`src/rtl/prog_loader_if.sv`:
```
// Byte-stream input and program-memory write/status outputs of the program loader.
// The loader itself connects through the slave modport.
interface prog_loader_if #(
    parameter int ADDR_W = 10,
    parameter int DATA_W = 18
);
    logic [7:0]        RX_DATA;
    logic              RX_VALID;
    logic              WR_EN;
    logic [ADDR_W-1:0] WR_ADDR;
    logic [DATA_W-1:0] WR_DATA;
    logic              CPU_RST;
    logic              LOAD_DONE;
    logic              LOAD_ERR;

    modport master (
        output RX_DATA, RX_VALID,
        input  WR_EN, WR_ADDR, WR_DATA, CPU_RST, LOAD_DONE, LOAD_ERR
    );

    modport slave (
        input  RX_DATA, RX_VALID,
        output WR_EN, WR_ADDR, WR_DATA, CPU_RST, LOAD_DONE, LOAD_ERR
    );
endinterface

```
`src/rtl/prog_loader.sv`:
```
// Parses SYNC/LEN/3-byte-word/CSUM frames from a UART byte strobe and writes 18-bit words
// into program memory, holding the MCU in reset until a frame loads with a good checksum.
module prog_loader #(
    parameter int         ADDR_W  = 10,
    parameter int         DATA_W  = 18,
    parameter logic [7:0] SYNC    = 8'hA5,
    parameter int         TIMEOUT = 1_000_000
) (
    input logic          CLK,
    input logic          RST,
    prog_loader_if.slave bus
);
    localparam int                TMO_W    = $clog2(TIMEOUT + 1);
    localparam int                CNT_W    = ADDR_W + 1;
    localparam logic [15:0]       MAX_LEN  = 16'(2 ** ADDR_W);
    localparam logic [TMO_W-1:0]  TMO_LAST = TMO_W'(TIMEOUT - 1);

    typedef enum logic [2:0] {
        S_IDLE   = 3'd0,
        S_LEN_HI = 3'd1,
        S_LEN_LO = 3'd2,
        S_B0     = 3'd3,
        S_B1     = 3'd4,
        S_B2     = 3'd5,
        S_CSUM   = 3'd6
    } state_t;

    state_t            state_r, state_s;
    logic [7:0]        len_hi_r, len_hi_s;
    logic [CNT_W-1:0]  len_r, len_s;
    logic [CNT_W-1:0]  idx_r, idx_s;
    logic [7:0]        sum_r, sum_s;
    logic [1:0]        b0_r, b0_s;
    logic [7:0]        b1_r, b1_s;
    logic [TMO_W-1:0]  tmo_r, tmo_s;
    logic              wr_en_r, wr_en_s;
    logic [ADDR_W-1:0] wr_addr_r, wr_addr_s;
    logic [DATA_W-1:0] wr_data_r, wr_data_s;
    logic              cpu_rst_r, cpu_rst_s;
    logic              done_r, done_s;
    logic              err_r, err_s;

    logic [15:0]       frame_len_s;
    logic [CNT_W-1:0]  idx_inc_s;

    assign frame_len_s = {len_hi_r, bus.RX_DATA};
    assign idx_inc_s   = idx_r + CNT_W'(1);

    // Next-state and next-output logic for the frame parser.
    always_comb begin
        state_s   = state_r;
        len_hi_s  = len_hi_r;
        len_s     = len_r;
        idx_s     = idx_r;
        sum_s     = sum_r;
        b0_s      = b0_r;
        b1_s      = b1_r;
        wr_en_s   = 1'b0;
        wr_addr_s = wr_addr_r;
        wr_data_s = wr_data_r;
        cpu_rst_s = cpu_rst_r;
        done_s    = 1'b0;
        err_s     = err_r;

        if (state_r == S_IDLE || bus.RX_VALID) begin
            tmo_s = {TMO_W{1'b0}};
        end else begin
            tmo_s = tmo_r + TMO_W'(1);
        end

        if (bus.RX_VALID) begin
            case (state_r)
                S_IDLE: begin
                    if (bus.RX_DATA == SYNC) begin
                        state_s   = S_LEN_HI;
                        cpu_rst_s = 1'b1;
                        err_s     = 1'b0;
                        idx_s     = {CNT_W{1'b0}};
                        sum_s     = 8'd0;
                    end else begin
                        state_s = S_IDLE;
                    end
                end
                S_LEN_HI: begin
                    len_hi_s = bus.RX_DATA;
                    state_s  = S_LEN_LO;
                end
                S_LEN_LO: begin
                    if (frame_len_s == 16'd0 || frame_len_s > MAX_LEN) begin
                        err_s   = 1'b1;
                        state_s = S_IDLE;
                    end else begin
                        len_s   = frame_len_s[CNT_W-1:0];
                        state_s = S_B0;
                    end
                end
                S_B0: begin
                    b0_s    = bus.RX_DATA[1:0];
                    sum_s   = sum_r + bus.RX_DATA;
                    state_s = S_B1;
                end
                S_B1: begin
                    b1_s    = bus.RX_DATA;
                    sum_s   = sum_r + bus.RX_DATA;
                    state_s = S_B2;
                end
                S_B2: begin
                    sum_s     = sum_r + bus.RX_DATA;
                    wr_en_s   = 1'b1;
                    wr_addr_s = idx_r[ADDR_W-1:0];
                    wr_data_s = {b0_r, b1_r, bus.RX_DATA};
                    idx_s     = idx_inc_s;
                    if (idx_inc_s == len_r) begin
                        state_s = S_CSUM;
                    end else begin
                        state_s = S_B0;
                    end
                end
                S_CSUM: begin
                    if (bus.RX_DATA == sum_r) begin
                        done_s    = 1'b1;
                        cpu_rst_s = 1'b0;
                    end else begin
                        err_s = 1'b1;
                    end
                    state_s = S_IDLE;
                end
                default: begin
                    state_s = S_IDLE;
                end
            endcase
        end else if (state_r != S_IDLE && tmo_r == TMO_LAST) begin
            // Stalled mid-frame: abandon the load but keep the MCU held in reset.
            err_s   = 1'b1;
            state_s = S_IDLE;
            tmo_s   = {TMO_W{1'b0}};
        end else begin
            state_s = state_r;
        end
    end

    // State, datapath and output registers with synchronous reset.
    always_ff @(posedge CLK) begin
        if (RST) begin
            state_r   <= S_IDLE;
            len_hi_r  <= 8'd0;
            len_r     <= {CNT_W{1'b0}};
            idx_r     <= {CNT_W{1'b0}};
            sum_r     <= 8'd0;
            b0_r      <= 2'd0;
            b1_r      <= 8'd0;
            tmo_r     <= {TMO_W{1'b0}};
            wr_en_r   <= 1'b0;
            wr_addr_r <= {ADDR_W{1'b0}};
            wr_data_r <= {DATA_W{1'b0}};
            cpu_rst_r <= 1'b0;
            done_r    <= 1'b0;
            err_r     <= 1'b0;
        end else begin
            state_r   <= state_s;
            len_hi_r  <= len_hi_s;
            len_r     <= len_s;
            idx_r     <= idx_s;
            sum_r     <= sum_s;
            b0_r      <= b0_s;
            b1_r      <= b1_s;
            tmo_r     <= tmo_s;
            wr_en_r   <= wr_en_s;
            wr_addr_r <= wr_addr_s;
            wr_data_r <= wr_data_s;
            cpu_rst_r <= cpu_rst_s;
            done_r    <= done_s;
            err_r     <= err_s;
        end
    end

    assign bus.WR_EN     = wr_en_r;
    assign bus.WR_ADDR   = wr_addr_r;
    assign bus.WR_DATA   = wr_data_r;
    assign bus.CPU_RST   = cpu_rst_r;
    assign bus.LOAD_DONE = done_r;
    assign bus.LOAD_ERR  = err_r;
endmodule

```
`src/flat_wrapper.sv`:
```
// flat-port wrapper written by rule: the top's interface ports become plain ports
module prog_loader_flat 
#(
    parameter int         ADDR_W  = 10,
    parameter int         DATA_W  = 18,
    parameter logic [7:0] SYNC    = 8'hA5,
    parameter int         TIMEOUT = 1_000_000
)
  (CLK, RST, bus_RX_DATA, bus_RX_VALID, bus_WR_EN, bus_WR_ADDR, bus_WR_DATA, bus_CPU_RST, bus_LOAD_DONE, bus_LOAD_ERR);
  prog_loader_if #(.ADDR_W(ADDR_W), .DATA_W(DATA_W)) bus_i ();
  input logic CLK;
  input logic RST;
  input wire logic [$bits(bus_i.RX_DATA)-1:0] bus_RX_DATA;
  input wire logic [$bits(bus_i.RX_VALID)-1:0] bus_RX_VALID;
  output wire logic [$bits(bus_i.WR_EN)-1:0] bus_WR_EN;
  output wire logic [$bits(bus_i.WR_ADDR)-1:0] bus_WR_ADDR;
  output wire logic [$bits(bus_i.WR_DATA)-1:0] bus_WR_DATA;
  output wire logic [$bits(bus_i.CPU_RST)-1:0] bus_CPU_RST;
  output wire logic [$bits(bus_i.LOAD_DONE)-1:0] bus_LOAD_DONE;
  output wire logic [$bits(bus_i.LOAD_ERR)-1:0] bus_LOAD_ERR;
  assign bus_i.RX_DATA = bus_RX_DATA;
  assign bus_i.RX_VALID = bus_RX_VALID;
  assign bus_WR_EN = bus_i.WR_EN;
  assign bus_WR_ADDR = bus_i.WR_ADDR;
  assign bus_WR_DATA = bus_i.WR_DATA;
  assign bus_CPU_RST = bus_i.CPU_RST;
  assign bus_LOAD_DONE = bus_i.LOAD_DONE;
  assign bus_LOAD_ERR = bus_i.LOAD_ERR;
  prog_loader #(.ADDR_W(ADDR_W), .DATA_W(DATA_W), .SYNC(SYNC), .TIMEOUT(TIMEOUT)) u_core (.CLK(CLK), .RST(RST), .bus(bus_i));
endmodule
```
`config.mk`:
```
export PLATFORM = ihp-sg13g2
export DESIGN_NAME = prog_loader_flat
export DESIGN_NICKNAME = d
export VERILOG_FILES = /design/src/rtl/prog_loader_if.sv /design/src/rtl/prog_loader.sv /design/src/flat_wrapper.sv
export SDC_FILE = /design/constraint.sdc
export NUM_CORES = 1
export LEC_CHECK = 0
export BUFFER_PORTS_ARGS = -buffer_cell sg13g2_buf_2
export CAP_MARGIN = 20
export CORE_ASPECT_RATIO = 0.9
export CORE_UTILIZATION = 55
export CTS_BUF_LIST = sg13g2_buf_4 sg13g2_buf_8
export CTS_CLUSTER_SIZE = 5
export DETAILED_ROUTE_END_ITERATION = 10
export GPL_TIMING_DRIVEN = 0
export PLACE_DENSITY_LB_ADDON = 0.12
export SYNTH_ARGS = -nofsm -noshare
export SYNTH_HDL_FRONTEND = slang
export SYNTH_SLANG_ARGS = --single-unit
```
`constraint.sdc`:
```
create_clock -name CLK -period 2.2 [get_ports CLK]
set_input_delay 0.11 -clock CLK [delete_from_list [all_inputs] [get_ports CLK]]
set_output_delay 0.11 -clock CLK [all_outputs]
set_load 0.02 [all_outputs]
```
## Word-level counts from Yosys, hierarchy flattened

Cells that the tools add are included.

- Register bits after elaboration: 103
- Latch bits: 0
- RAM bits: 0
- ROM bits: 0
- Input port bits: 11
- Word-level logic and storage cells: 83
- Memories kept: 0

- Add/subtract/negate cells: 3
- $mul: 0
- Div/mod/pow operators: 0
- $lt $le $gt $ge: 1
- Eq/ne operators: 16
- Shift operators: 0
- Multiplexer cells: 24
- Bitwise logic cells: 3
- Reduce and logical (&&, ||, !) cells: 22

Operators by type and width:

| kind | number |
|---|---|
| 20-bit 2-to-1 mux | 3 |
| 11-bit one-hot mux with 2 select lines | 1 |
| 20-bit by 1-bit adder with 20-bit output (second input constant) | 1 |
| 20-bit equality test (second input constant) | 1 |
| 3-bit one-hot mux with 6 select lines | 1 |
| 16-bit by 11-bit greater-than comparator with 1-bit output (second input constant) | 1 |
| 16-bit zero test | 1 |
| 8-bit one-hot mux with 2 select lines | 1 |
| 11-bit by 1-bit adder with 11-bit output (second input constant) | 1 |
| 11-bit equality test | 1 |
| 11-bit 2-to-1 mux | 1 |
| 1-bit 2-to-1 mux | 10 |
| 3-bit equality test (second input constant) | 3 |
| 3-bit 2-to-1 mux | 3 |
| 3-bit AND reduction | 3 |
| 8-bit adder | 1 |
| 8-bit equality test | 1 |
| 8-bit equality test (second input constant) | 1 |
| 8-bit 2-to-1 mux | 1 |
| 2-bit AND reduction | 4 |
| 2-bit nonzero test | 4 |
| 3-bit by 2-bit equality test with 1-bit output (second input constant) | 2 |
| 3-bit != test (second input constant) | 2 |
| 3-bit OR reduction | 2 |
| other kinds (16) | 19 |

## Logic depth before layout (Yosys ltp)

Gate-level depths: netlist of the first run.

- Depth after elaboration: 5
- Gate-level depth with buffers: 10

## Least setup slack after synthesis of the first run

Ideal clock, no wire load.

- Path kind: register to register
- Start point: reg u_core.tmo_r[0]
- End point: reg u_core.tmo_r[19]
- Setup time: 0.120 ns
- Arrival: 1.299 ns
- Setup slack: 0.780 ns
- Cell stages (with the launch flop): 11
- Buffers on the path: 3
- Cells stage by stage: dfrbpq_1 and4_1 buf_2 nand4_1 buf_4 nor3_2 and3_1 buf_8 nand4_1 xor2_1 nor2_2

- Word-level cells in the longest chain between the ends: 4
- Elaborated cells on any way between the ends: 6
- Those cells by class: 1 x add/sub; 1 x eq/ne; 3 x mux; 1 x reduce/logical

Ends and longest elaborated chain:

| item | line | RTL |
|---|---|---|
| start, declared | prog_loader.sv:35 | `logic [TMO_W-1:0] tmo_r, tmo_s;` |
| start signal, assigned | prog_loader.sv:152 | `tmo_r <= {TMO_W{1'b0}};` |
| start signal, assigned | prog_loader.sv:167 | `tmo_r <= tmo_s;` |
| 20-bit by 1-bit adder with 20-bit output / 20-bit equality test (equally long branches) | prog_loader.sv:68, prog_loader.sv:132 |  |
| 20-bit 2-to-1 mux / 1-bit logical AND (equally long branches) | prog_loader.sv:65, prog_loader.sv:132 |  |
| 20-bit 2-to-1 mux | prog_loader.sv:132 | `end else if (state_r != S_IDLE && tmo_r == TMO_LAST) begin` |
| 20-bit 2-to-1 mux (*) | prog_loader.sv:71 | `if (bus.RX_VALID) begin` |

Mark *: on every way between the ends. The rest lies on a longest branch, timed or not.
A chain may end at the register's enable or synchronous reset.

## Worst setup path in the final report of the first run

- Start point: reg u_core.idx_r[5]
- End point: reg u_core.state_r[2]

- Word-level cells in the longest chain between the ends: 5

Ends and longest elaborated chain:

| item | line | RTL |
|---|---|---|
| start, declared | prog_loader.sv:31 | `logic [CNT_W-1:0] idx_r, idx_s;` |
| start signal, assigned | prog_loader.sv:148 | `idx_r <= {CNT_W{1'b0}};` |
| start signal, assigned | prog_loader.sv:163 | `idx_r <= idx_s;` |
| 11-bit by 1-bit adder with 11-bit output | prog_loader.sv:47 | `assign idx_inc_s = idx_r + CNT_W'(1);` |
| 11-bit equality test | prog_loader.sv:113 | `if (idx_inc_s == len_r) begin` |
| 3-bit 2-to-1 mux | prog_loader.sv:113 |  |
| 3-bit one-hot mux with 6 select lines | prog_loader.sv:72 | `case (state_r)` |
| 3-bit 2-to-1 mux | prog_loader.sv:71 |  |
| end signal, assigned | prog_loader.sv:160 | `state_r <= state_s;` |
| end, declared | prog_loader.sv:28 | `state_t state_r, state_s;` |

No other way between the ends.

==> results_dict.tcl, run 1 <==
set metrics [dict create \
    post-route-min-period_ns 1.66 \
    clk_root_buffer_cell "sg13g2_buf_8" \
    wl_per_cell_um 22.4 \
    max_freq_mhz 604 \
    tritoncts_clock_tree "done" \
    chipWidth_um 179 \
    drt_first_iter_violations 354 \
    synth_top_area_cell "sg13g2_dfrbpq_1" \
    grt.total_usage 0.0910 \
    total_half_perimeter_wirelength_after_legalization_and_detailed_placement_um 15000 \
    placement_rows 33 \
    design.core.area_um2 17900 \
    layout.cell_area.non_filler_um2 12000 \
    share_of_cells_above_drive_strength_1 0.0996 \
    grt_pass1_vias 4936 \
    drv_slew 0 \
    worst_setup_hold_path_clk_slew_ns 0.03 \
    violations_in_the_final_reports "fanout limit" \
    place_ws_ns 0.333 \
    setup_ws_ns 0.543 \
    finalSetupTns_ns 0 \
    combinational_group_share_of_total_power 0.038 \
    floorplan.die.height_um 165 \
    ios 43 \
    internal_power_uw 3160 \
    post_layout_nonfiller_instances 853 \
    yosysWarningCount 1 \
    cp_data_required_time_ns 2.30 \
    drt_wl_total_um 19100 \
    setup_viol 0 \
    timing.critical_path.slowest_stage_cell "sg13g2_nor4_1" \
    cts.hold.buffers_added 0 \
    fanout_violations 1 \
    dp.cells 827 \
    synthesis.area_per_instance_um2 15.6 \
    netlist.area_leader.share 0.492 \
    diodes 0 \
    floorplan.tapcells 0 \
    pwr-share-clk 0.282 \
    power.leakage_uw 0.418 \
    grt_pass1_wl_um 31100 \
    mappedNetlistArea_um2 10200 \
    detailedRoute.firstPassIterationCount 5 \
    max-slew-margin-rel 0.874 \
    grt_setup_unrepaired "false" \
    synthToLayoutAreaGrowth_pct 17.3 \
    grt_overflow 0 \
    count_of_unique_library_cells_instantiated_by_yosys 34 \
    routed_via_density 5.68 \
    peakVddDrop_mv 6.66 \
    status "complete, but fails checks" \
    placement.io_buffers 39 \
    timing.reg2reg.setup_slack_ns 0.54 \
    globalplace.congestion 0.491 \
    timing.max_cap.violations 0 \
    clock_sink_count 103 \
    antenna_found_initial 0 \
    post-cts-setup-buffers 0 \
    tritoncts.num_buffers 17 \
    cts.path.max_buffers 2 \
    timing.critical_path.fanout_max 6 \
    yosys.cell_count.top_type "sg13g2_nand2_1" \
    cp_slowest_stage_delay_ns 0.30 \
    initial_utilization 0.573 \
    cts_htree_levels 4 \
    number_of_remaining_drc_errors 0 \
    power.share.sequential 0.680 \
    critPathKind "reg -> reg" \
    hold_path.class "in -> reg" \
    power_switching_uw 584 \
    dr_total_vias 4844 \
    timing_worst_slew_pin_value_ns 0.315 \
    power_per_cell_area_nw_per_um2 312 \
    yosysSeqAreaShare 0.492 \
    nets_final 857 \
    worst_setup_path_end_kind "register" \
    die_outline_area_um2 29400 \
    cts_resized 0 \
    netSwitchingFraction 0.156 \
    critical_path_start_type "register" \
    clock_latency_ns 0.23 \
    fin_crit_sh 0.753 \
    final.setup_skew_ns 0.00439 \
    synth_top_flop_cell "sg13g2_dfrbpq_1" \
    grt_max_degree 17 \
    post_synth_main_area_contributors "sg13g2_dfrbpq_1, sg13g2_nand2_1, sg13g2_a21oi_1" \
    timing.critical_path.arrival_ns 1.76 \
    ys_top_cells_by_count "sg13g2_nand2_1, sg13g2_dfrbpq_1, sg13g2_a21oi_1, sg13g2_nor2_1, sg13g2_buf_1" \
    placement_cell_area_um2 11600 \
    post_synthesis_register_bit_count 103 \
    report.final.hold_viol_count 0 \
    post_synth_inst_count 655 \
    antenna_violating_nets_post_route 0 \
    worstPathCellList "nand3_1 -> buf_1 -> nor4_1 -> xnor2_1 -> nor4_1 -> nand3_1 -> or4_1 -> a21oi_1" \
]
==> path summary, 6_finish.rpt <==
path | cells after the start | start | end
hold / removal | 3 | bus_RX_DATA[6] | u_core.bus.WR_DATA[6]
hold reg to reg | 2 | u_core.bus.WR_ADDR[4] | u_core.bus.WR_ADDR[4]
setup / recovery | 8 | u_core.idx_r[5] | u_core.state_r[2]
setup reg to reg | 8 | u_core.idx_r[5] | u_core.state_r[2]
==> metal layers <==
metal	global-route usage	vias up	routed length, um
Metal3	0.142	147	8290
Metal1	-	2558	-
Metal4	0.00169	4	733
Metal2	0.230	2135	10000
Metal5	0	-	29
==> cell families (layout without fill, tap and decap cells) <==
family / Yosys count / after routing / synth area share
AO/OA/AOI/OAI: 127 / 127 / 0.119
XOR/XNOR: 45 / 45 / 0.0637
buffers and inverters: 69 / 165 / 0.0621
flip-flops: 103 / 103 / 0.492
multiplexers: 6 / 6 / 0.0106
other: 1 / 103 / 0.000708
AND/OR/NAND/NOR: 304 / 304 / 0.252
==> critical path: cells and delay by family (launching register included) <==
kind / cells / cell delay (ns)
buffers and inverters: 1 / 0.13
XOR/XNOR: 1 / 0.14
flip-flops: 1 / 0.26
AND/OR/NAND/NOR: 5 / 0.93
AO/OA/AOI/OAI: 1 / 0.07
==> registers in the layout (all words and copies together) (netlist names), 8 cells and up <==
register	cells
u_core.idx_r	11
u_core.bus.WR_DATA	18
u_core.sum_r	8
u_core.tmo_r	20
u_core.len_r	11
u_core.bus.WR_ADDR	10
u_core.len_hi_r	8
u_core.b1_r	8
==> per-stage QoR <==
stage                     utilization  hold slack [ns]  total power, uW
after floorplan                     -            0.264             2670
final                           0.671           0.0890             3750
after CTS                       0.671           0.0806             3760
after global placement          0.634            0.277             2700
after detailed placement        0.646            0.285             2710
after global routing            0.671           0.0819             3850
==> layout by cell type (no fill, tap or decap), types with 11 or more instances in the layout <==
cell type,instances
sg13g2_a21oi_1,87
sg13g2_and2_1,12
sg13g2_buf_1,65
sg13g2_buf_2,49
sg13g2_buf_8,23
sg13g2_dfrbpq_1,103
sg13g2_inv_1,22
sg13g2_nand2_1,137
sg13g2_nand2b_1,13
sg13g2_nor2_1,53
sg13g2_nor3_1,19
sg13g2_nor4_1,11
sg13g2_o21ai_1,24
sg13g2_tiehi,103
sg13g2_xnor2_1,26
sg13g2_xor2_1,19
==> layout make-up <==
type                       instances  area (um^2)
sequential                       103         5050
fill                             918         5880
clock inverter                     9         49.0
clock buffer                      17          401
multi-input combinational        482         4560
timing repair buffer              70          579
inverter                          13         70.8
buffer                            56          566
tie                              103          748
==> power by group through the flow <==
stage	Combinational, uW	Clock (uW)	Sequential (uW)
3_3_place_gp	125	0	2570
2_1_floorplan	92.6	0	2570
5_1_grt	158	1140	2550
4_1_cts	138	1070	2550
3_5_place_dp	137	0	2570
6_report	142	1060	2550
Note: power is estimated with default switching activity, not from simulation.
==> run 2: changes to the inputs <==
==> constraint.sdc (replaced) <==
create_clock -name CLK -period 1.49 [get_ports CLK]
set_input_delay 0.0745 -clock CLK [delete_from_list [all_inputs] [get_ports CLK]]
set_output_delay 0.0745 -clock CLK [all_outputs]
set_load 0.02 [all_outputs]
==> run 2 against run 1 <==
  * The run still ends with fanout limit unresolved
  * Core utilization rose by 1.8 points
  * Largest power group unchanged
  * Largest cell class unchanged
  * Count of clock-buffer cells in the layout did not move
  * Final area rose by 2.7%
  * Global-route usage rose by 0.095 points
  * Worst setup slack got worse by 0.53 ns
==> results_dict.tcl, run 2 (synthesized netlist as in run 1, its figures left out) <==
set metrics [dict create \
    peakVddDrop_mv 19.2 \
    final.setup_skew_ns 0.00375 \
    ios 43 \
    dr_total_vias 4986 \
    power_per_cell_area_nw_per_um2 449 \
    top_reg_by_flops "u_core.tmo_r" \
    globalplace.congestion 0.491 \
    cts.path.max_buffers 2 \
    max_freq_mhz 679 \
    critPathKind "reg -> reg" \
    chipWidth_um 179 \
    layout.cells.most_common "sg13g2_nand2_1" \
    synthToLayoutAreaGrowth_pct 20.4 \
    cts_htree_levels 4 \
    tritoncts_clock_tree "done" \
    violations_in_the_final_reports "fanout limit" \
    clock_sink_count 103 \
    grt_max_degree 17 \
    placement.io_buffers 39 \
    critical_path_start_type "register" \
    design.core.area_um2 17900 \
    initial_utilization 0.573 \
    power.leakage_uw 0.404 \
    timing.max_cap.violations 0 \
    clock_latency_ns 0.23 \
    fin_worst_hold_slack_ns 0.0542 \
    drv_slew 0 \
    hold_path.class "in -> reg" \
    post_layout_nonfiller_instances 875 \
    drt_first_iter_violations 365 \
    worst_setup_path_end_kind "register" \
    die_outline_area_um2 29400 \
    tritoncts.num_buffers 17 \
    timing_worst_slew_pin_value_ns 0.312 \
    timing.critical_path.fanout_max 6 \
    worst_setup_hold_path_clk_slew_ns 0.04 \
    floorplan.tapcells 0 \
    grt_setup_unrepaired "true" \
    dp.cells 827 \
    cp_data_required_time_ns 1.60 \
    fanout_violations 1 \
    fin_crit_sh 0.988 \
    floorplan.die.height_um 165 \
    clk_root_buffer_cell "sg13g2_buf_8" \
    grt_pass1_vias 4967 \
    diodes 0 \
    nets_final 879 \
    antenna_violating_nets_post_route 0 \
    total_half_perimeter_wirelength_after_legalization_and_detailed_placement_um 15000 \
    drt_wl_total_um 19900 \
    report.final.hold_viol_count 0 \
    share_of_cells_above_drive_strength_1 0.137 \
    number_of_remaining_drc_errors 0 \
    status "complete, but fails checks" \
    placement_rows 33 \
    setup_viol 0 \
    routed_via_density 5.70 \
    grt.total_usage 0.0919 \
    grt_overflow 0 \
    detailedRoute.firstPassIterationCount 4 \
    antenna_found_initial 0 \
    grt_pass1_wl_um 31500 \
    wl_per_cell_um 22.8 \
    max-slew-margin-rel 0.876 \
    largest_register_ff_count 20 \
    post-route-min-period_ns 1.47 \
    most-common-layout-cells "sg13g2_nand2_1, sg13g2_tiehi, sg13g2_dfrbpq_1" \
    timing.critical_path.arrival_ns 1.58 \
]
-- run 2: metrics by stage --
step	cell area [um^2]	setup TNS [ns]	setup slack [ns]	util	total power, uW
3_3_place_gp	11300	-0.231	-0.101	0.634	3990
5_1_grt	12300	-0.164	-0.0550	0.690	5690
6_report	12300	0	0.0172	0.690	5540
2_1_floorplan	11000	0	0.0705	-	3940
4_1_cts	12100	-0.0127	-0.0127	0.676	5550
3_5_place_dp	11600	-8.33	-0.342	0.646	4000
-- run 2: metal layers --
metal	part of all wire	track usage	vias up	wire, um
Metal5	0	0	-	0
Metal4	0.039	0.00169	0	769
Metal3	0.42	0.142	160	8420
Metal2	0.54	0.234	2230	10700
Metal1	-	-	2596	-
-- run 2: layout make-up --
cell class,instances,area (um^2)
Fill cell,885,5560
Sequential cell,103,5060
Multi-Input combinational cell,482,4660
Timing Repair Buffer,95,815
Tie cell,103,748
Buffer,53,550
Clock buffer,17,401
Inverter,13,70.8
Clock inverter,9,49.0
-- run 2: path summary, 6_finish.rpt --
kind | start | end | slack [ns] | depth (start not counted)
setup / recovery | u_core.sum_r[2] | u_core.sum_r[7] | 0.02 | 8
hold / removal | bus_RX_DATA[6] | u_core.bus.WR_DATA[6] | 0.05 | 3
setup reg to reg | u_core.sum_r[2] | u_core.sum_r[7] | 0.02 | 8
hold reg to reg | u_core.tmo_r[0] | u_core.tmo_r[0] | 0.27 | 1
-- run 2: timing repair --
action,CTS,global route
endpoints found under the hold margin,0,0
endpoints found under the setup margin,39,49
pin swaps,5,15
hold buffers,0,0
resized for setup,8,29
setup buffers,3,22
-- run 2: worst max-delay path, stage by stage, from the launching register on --
cell and delay (ns):
sg13g2_dfrbpq_1 0.24, sg13g2_or2_1 0.14, sg13g2_nand2_1 0.12, sg13g2_nand2b_1 0.14, sg13g2_a221oi_1 0.17, sg13g2_buf_2 0.14
sg13g2_a21o_1 0.12, sg13g2_a221oi_1 0.07, sg13g2_or4_1 0.21
-- run 2: power breakdown --
part,internal (uW),switching (uW),total (uW)
clock,851,706,1560
sequential,3760,6.38,3760
combinational,69.2,152,222
